File: src/rtl/alu_seq_pkg.sv
// Shared types and constants for the ALU operand sequencer.
package alu_seq_pkg;

  localparam int unsigned OPW = 3;

  localparam logic [1:0] MODE_ADD = 2'b00;
  localparam logic [1:0] MODE_SUB = 2'b01;
  localparam logic [1:0] MODE_XOR = 2'b10;
  localparam logic [1:0] MODE_AND = 2'b11;

  typedef enum logic [2:0] {
    ST_IDLE  = 3'd0,
    ST_GOT_A = 3'd1,
    ST_GOT_B = 3'd2,
    ST_EXEC  = 3'd3,
    ST_DONE  = 3'd4
  } state_t;

endpackage

File: src/rtl/alu_operand_sequencer_btn_pulse.sv
// btn_pulse: synchroniser chain plus rising-edge detector for one raw button.
// Produces a single-cycle pulse per press. After reset the detector stays
// disarmed until the synchronised level has been seen low, so a button held
// through reset release does not fire until it is released and pressed again.
module btn_pulse #(
  parameter int unsigned SYNC_STAGES = 2
) (
  input  logic i_clk,
  input  logic i_rst_n,
  input  logic i_btn,
  output logic o_pulse
);

  logic [SYNC_STAGES-1:0] r_sync;
  logic [SYNC_STAGES-1:0] r_fill;
  logic                   r_prev;
  logic                   r_armed;
  logic                   w_level;
  logic                   w_fill_done;

  assign w_level     = r_sync[SYNC_STAGES-1];
  assign w_fill_done = r_fill[SYNC_STAGES-1];

  // Synchronise the raw level and track when the chain holds real samples.
  always_ff @(posedge i_clk or negedge i_rst_n) begin
    if (!i_rst_n) begin
      r_sync <= '0;
      r_fill <= '0;
    end else begin
      r_sync <= {r_sync[SYNC_STAGES-2:0], i_btn};
      r_fill <= {r_fill[SYNC_STAGES-2:0], 1'b1};
    end
  end

  // Edge history and arming once a genuine released level has been observed.
  always_ff @(posedge i_clk or negedge i_rst_n) begin
    if (!i_rst_n) begin
      r_prev  <= 1'b0;
      r_armed <= 1'b0;
    end else begin
      r_prev <= w_level;
      if (w_fill_done && !w_level) begin
        r_armed <= 1'b1;
      end
    end
  end

  assign o_pulse = r_armed & w_level & ~r_prev;

endmodule

File: src/rtl/alu_operand_sequencer.sv
// alu_operand_sequencer: steps operands a, b and mode/carry into an external
// ALU from switches, one button press per step, then captures the result.
// Optional feature: define ALU_SEQ_CHAIN_EN so a new operation started from
// DONE takes a from the previous result instead of the switches.
module alu_operand_sequencer
  import alu_seq_pkg::*;
#(
  parameter int unsigned SYNC_STAGES = 2
) (
  input  logic           clk,
  input  logic           rst_n,
  input  logic [OPW-1:0] sw,
  input  logic           btn_load,
  input  logic           btn_clear,
  input  logic [OPW-1:0] alu_result,
  input  logic           alu_c_out,
  output logic [OPW-1:0] a,
  output logic [OPW-1:0] b,
  output logic [1:0]     mode,
  output logic           c_in,
  output logic [OPW-1:0] res_q,
  output logic           cout_q,
  output logic           res_valid,
  output logic [2:0]     state_o
);

  logic           w_load_p;
  logic           w_clear_p;
  state_t         r_state;
  logic [OPW-1:0] r_a;
  logic [OPW-1:0] r_b;
  logic [1:0]     r_mode;
  logic           r_c_in;
  logic [OPW-1:0] r_res_q;
  logic           r_cout_q;
  logic           r_res_valid;

  btn_pulse #(.SYNC_STAGES(SYNC_STAGES)) u_load_pulse (
    .i_clk   (clk),
    .i_rst_n (rst_n),
    .i_btn   (btn_load),
    .o_pulse (w_load_p)
  );

  btn_pulse #(.SYNC_STAGES(SYNC_STAGES)) u_clear_pulse (
    .i_clk   (clk),
    .i_rst_n (rst_n),
    .i_btn   (btn_clear),
    .o_pulse (w_clear_p)
  );

  // Sequencer FSM; clear takes priority over load in every state.
  always_ff @(posedge clk or negedge rst_n) begin
    if (!rst_n) begin
      r_state     <= ST_IDLE;
      r_a         <= '0;
      r_b         <= '0;
      r_mode      <= '0;
      r_c_in      <= 1'b0;
      r_res_q     <= '0;
      r_cout_q    <= 1'b0;
      r_res_valid <= 1'b0;
    end else if (w_clear_p) begin
      r_state     <= ST_IDLE;
      r_a         <= '0;
      r_b         <= '0;
      r_mode      <= '0;
      r_c_in      <= 1'b0;
      r_res_q     <= '0;
      r_cout_q    <= 1'b0;
      r_res_valid <= 1'b0;
    end else begin
      case (r_state)
        ST_IDLE: begin
          if (w_load_p) begin
            r_a     <= sw;
            r_state <= ST_GOT_A;
          end
        end
        ST_GOT_A: begin
          if (w_load_p) begin
            r_b     <= sw;
            r_state <= ST_GOT_B;
          end
        end
        ST_GOT_B: begin
          if (w_load_p) begin
            r_mode  <= sw[1:0];
            r_c_in  <= sw[2];
            r_state <= ST_EXEC;
          end
        end
        ST_EXEC: begin
          // Operands were stable for this whole cycle; capture the settled result.
          r_res_q     <= alu_result;
          r_cout_q    <= alu_c_out;
          r_res_valid <= 1'b1;
          r_state     <= ST_DONE;
        end
        ST_DONE: begin
          if (w_load_p) begin
            r_res_valid <= 1'b0;
`ifdef ALU_SEQ_CHAIN_EN
            r_a         <= r_res_q;
`else
            r_a         <= sw;
`endif
            r_state     <= ST_GOT_A;
          end
        end
        default: r_state <= ST_IDLE;
      endcase
    end
  end

  assign a         = r_a;
  assign b         = r_b;
  assign mode      = r_mode;
  assign c_in      = r_c_in;
  assign res_q     = r_res_q;
  assign cout_q    = r_cout_q;
  assign res_valid = r_res_valid;
  assign state_o   = r_state;

endmodule

File: config.mk
export PLATFORM = asap7
export DESIGN_NAME = alu_operand_sequencer
export DESIGN_NICKNAME = d
export VERILOG_FILES = /design/src/rtl/alu_seq_pkg.sv /design/src/rtl/alu_operand_sequencer_btn_pulse.sv /design/src/rtl/alu_operand_sequencer.sv
export SDC_FILE = /design/constraint.sdc
export NUM_CORES = 1
export LEC_CHECK = 0
export BUFFER_PORTS_ARGS = -buffer_cell BUFx2_ASAP7_75t_R
export CORE_ASPECT_RATIO = 0.8
export CORE_MARGIN = 1
export CORE_UTILIZATION = 39
export CORNER = BC
export DETAILED_ROUTE_END_ITERATION = 12
export PLACE_DENSITY_LB_ADDON = 0.08
export REMOVE_ABC_BUFFERS = 1
export SLEW_MARGIN = 15
export SYNTH_ARGS = -nofsm -noshare
export SYNTH_HDL_FRONTEND = slang
export SYNTH_SLANG_ARGS = --single-unit
File: constraint.sdc
# times in ps, capacitances in fF
create_clock -name clk -period 130 [get_ports clk]
set_input_delay 13 -clock clk [delete_from_list [all_inputs] [get_ports clk]]
set_output_delay 13 -clock clk [all_outputs]
set_load 2 [all_outputs]
==> results_dict.tcl <==
set metrics [dict create \
    die_area_um2 76.50 \
    worst_slew_pin_slew_ps 89.48 \
    cts_buffers 3 \
    violations "setup timing" \
    nNetsFinal 232 \
    antenna_cells 0 \
    p_per_area_nw_per_um2 25140 \
    gr-total-overflow 0 \
    core_um2 44.59 \
    p_sw_frac 0.3402 \
    rows 22 \
    max-cap-violations 0 \
    fin_crit_ps 162.9 \
    cts.reportedPaths.clkPinSlew_ps 37 \
    cts_tree "built" \
    setup_tns_ps -467.3 \
    synth-seq-cells 27 \
    synth.avg_cell_area_um2 0.1553 \
    hold_viol_final 0 \
    seqPwrFrac 0.397 \
    drcViolationCount 0 \
    die_h_um 8.026 \
    power.internal_w 0.0004523 \
    routed_wl_um 364 \
    cts_max_level 1 \
    path_cells "BUFx6f > BUFx6f > OR5x1 > NAND2x1 > OA211x2" \
    worstPathArrival_ps 193 \
    grt_start_max_net_pins 28 \
    final_common_cell "BUFx2" \
    n_fill_cell 254 \
    worstSetupEndpointType "register" \
    clkLatencyLatePin_ps 40 \
    critPathLaunchType "register" \
    cp_max_fo 4 \
    post-dp-hpwl_um 232.5 \
    wl_per_cell_um 1.379 \
    crit_slowest_cell "DFFASRHQNx1" \
    drt_first_pass_iters 3 \
    p_clk_frac 0.204 \
    mostFrequentLayoutCells "BUFx2 (41), TIEHIx1 (28), BUFx3 (28), DFFASRHQNx1 (27), INVx1 (21)" \
    comb_power_share 0.398 \
    vias_per_cell 5.307 \
    status "finished with violations" \
    peakVddDrop_uv 8223 \
    clockBufferDepth 2 \
    reg2reg_setup_slack_ps -33 \
    switchingPower_w 0.0002332 \
    mappedNetlistArea_um2 17.70 \
    pin_count 28 \
    crit_type "register to register" \
    setup_ws_ps -32.92 \
    seq_area_um2 10.24 \
    place.gp.congestion 0.5002 \
    area_growth_pct 54.04 \
    drive_above_1_share 0.5227 \
    crit_path_frequent_cell "BUFx6f" \
    hp-class "input pin to register" \
    root_buffer "BUFx2" \
    period_share 1.253 \
    max_stage_delay_ps 53 \
    synth_cells 114 \
    max_freq_mhz 6138 \
    cellLeakagePower_nw 16.14 \
    synthDistinctLibCells 23 \
    rsz0062_at_grt "yes" \
    required_ps 160 \
    initial_core_util 0.3970 \
    relSlewSlack 0.7204 \
    grt_pass1_vias 1289 \
    die_w_um 9.532 \
    grt_pass1_wl_um 580 \
    antenna_left 0 \
    yosysSeqAreaShare 0.5783 \
    fin_skew_ps 4.616 \
    power_w 0.0006855 \
    num_vias 1401 \
    multi_input_area_um2 5.701 \
    grtUsageTotal 0.05869 \
    cts.sinks 27 \
    drt_iter0_drc 19 \
    numPortBuffers 27 \
    setup_viol 20 \
    report.final.slew_viol_count 0 \
    yosysWarningCount 1 \
]
kinds of logic after synthesis:
logic type             Yosys count  share of synthesized area
AND/OR/NAND/NOR                 35                     0.1952
flip-flops                      27                     0.5783
other                            1                   0.002471
AO/OA/AOI/OAI                   21                     0.1260
buffers and inverters           30                    0.09802
through the flow:
step	setup slack [ps]	instance area [um2]	std cells	hold slack [ps]	util
finish	-32.92	27.26	264	1.880	0.6115
global route	-35.13	27.26	264	0.09322	0.6115
CTS	-32.33	26.14	252	0.3637	0.5863
detailed placement	-21.52	23.46	225	14.13	0.5262
global placement	-18.90	23.46	225	14.17	0.5262
floorplan	-35.96	18.34	136	-3.904	-
routing by layer:
| layer | share of wire | wire length [um] | vias up | global-route usage |
|---|---|---|---|---|
| M1 | - | - | 552 | - |
| M2 | 0.37 | 136 | 766 | 0.1193 |
| M3 | 0.51 | 187 | 67 | 0.1239 |
| M4 | 0.082 | 30 | 16 | 0.02664 |
| M5 | 0.027 | 10 | 0 | 0.01545 |
| M6 | 0 | 0 | 0 | 0 |
| M7 | 0 | 0 | - | 0 |
final timing paths:
path	startpoint	end	depth (start not counted)
max in group asynchronous	rst_n	res_valid$_DFFE_PN0P_	3
min reg2reg	u_clear_pulse.r_sync[0]$_DFF_PN0_	u_clear_pulse.r_sync[1]$_DFF_PN0_	1
max reg2reg	state_o[1]$_DFFE_PN0P_	mode[0]$_DFFE_PN0P_	5
min	alu_result[2]	res_q[2]$_DFFE_PN0P_	3
max	state_o[1]$_DFFE_PN0P_	mode[0]$_DFFE_PN0P_	5
min in group asynchronous	rst_n	c_in$_DFFE_PN0P_	3
power by group through the flow:
stage	clock network, W	logic (W)	registers [W]
global placement	0	0.000193	0.000281
global route	0.000148	0.000284	0.000274
detailed placement	0	0.000193	0.000281
CTS	0.000142	0.000242	0.000275
finish	0.000140	0.000273	0.000272
floorplan	0	0.000104	0.000289
cell type report:
cell class                      count  share of cell area
Sequential cell                    27              0.3754
Timing Repair Buffer               80              0.2663
Multi-Input combinational cell     56              0.2091
Tap cell                           44             0.04706
Inverter                           25             0.04599
Tie cell                           28             0.04492
Clock buffer                        3            0.008021
Clock inverter                      1            0.003209
registers in the layout, indices dropped and copies added, names as in the netlist, 2 cells and up:
signal	count
mode	2
state_o	3
a	3
u_load_pulse.r_sync	2
u_clear_pulse.r_sync	2
res_q	3
b	3
worst max-delay path: cells and delay by family (launching register included):
| kind | cells | cell delay (ps) |
|---|---|---|
| flops | 1 | 53 |
| simple gates | 2 | 49 |
| compound gates | 1 | 20 |
| buf+inv | 2 | 30 |
synth_stat cells:
library cell  count  area [um2]
AND4x1            4      0.4082
NOR2x1            6      0.5249
AND5x2            1      0.2916
AO21x1            3      0.2624
OR3x1             3      0.2624
DFFASRHQNx1      27       10.24
OAI21x1           2      0.2333
INVx6             1      0.1166
OA21x2            9      0.9185
OR2x2             1     0.08748
BUFx2             1     0.07290
BUFx6f            2      0.2916
AND5x1            2      0.2333
TIEHIx1           1     0.04374
OR4x1             1      0.1021
AND2x2            8      0.6998
NAND2x1           5      0.4374
INVx1            23       1.006
OR5x1             2      0.2333
AND3x1            2      0.1750
BUFx3             2      0.1750
INVx3             1     0.07290
OA211x2           7      0.8165
repair_timing:
item                                    4_1_cts  5_1_grt
hold endpoints to repair                     36        2
cloned                                        1        0
endpoints found under the setup margin       20       30
hold buffers                                 13        2
pin swaps                                    24       10
gates resized for setup                      20        3
setup buffers                                 9       11
(Power assumes the default switching activity.)
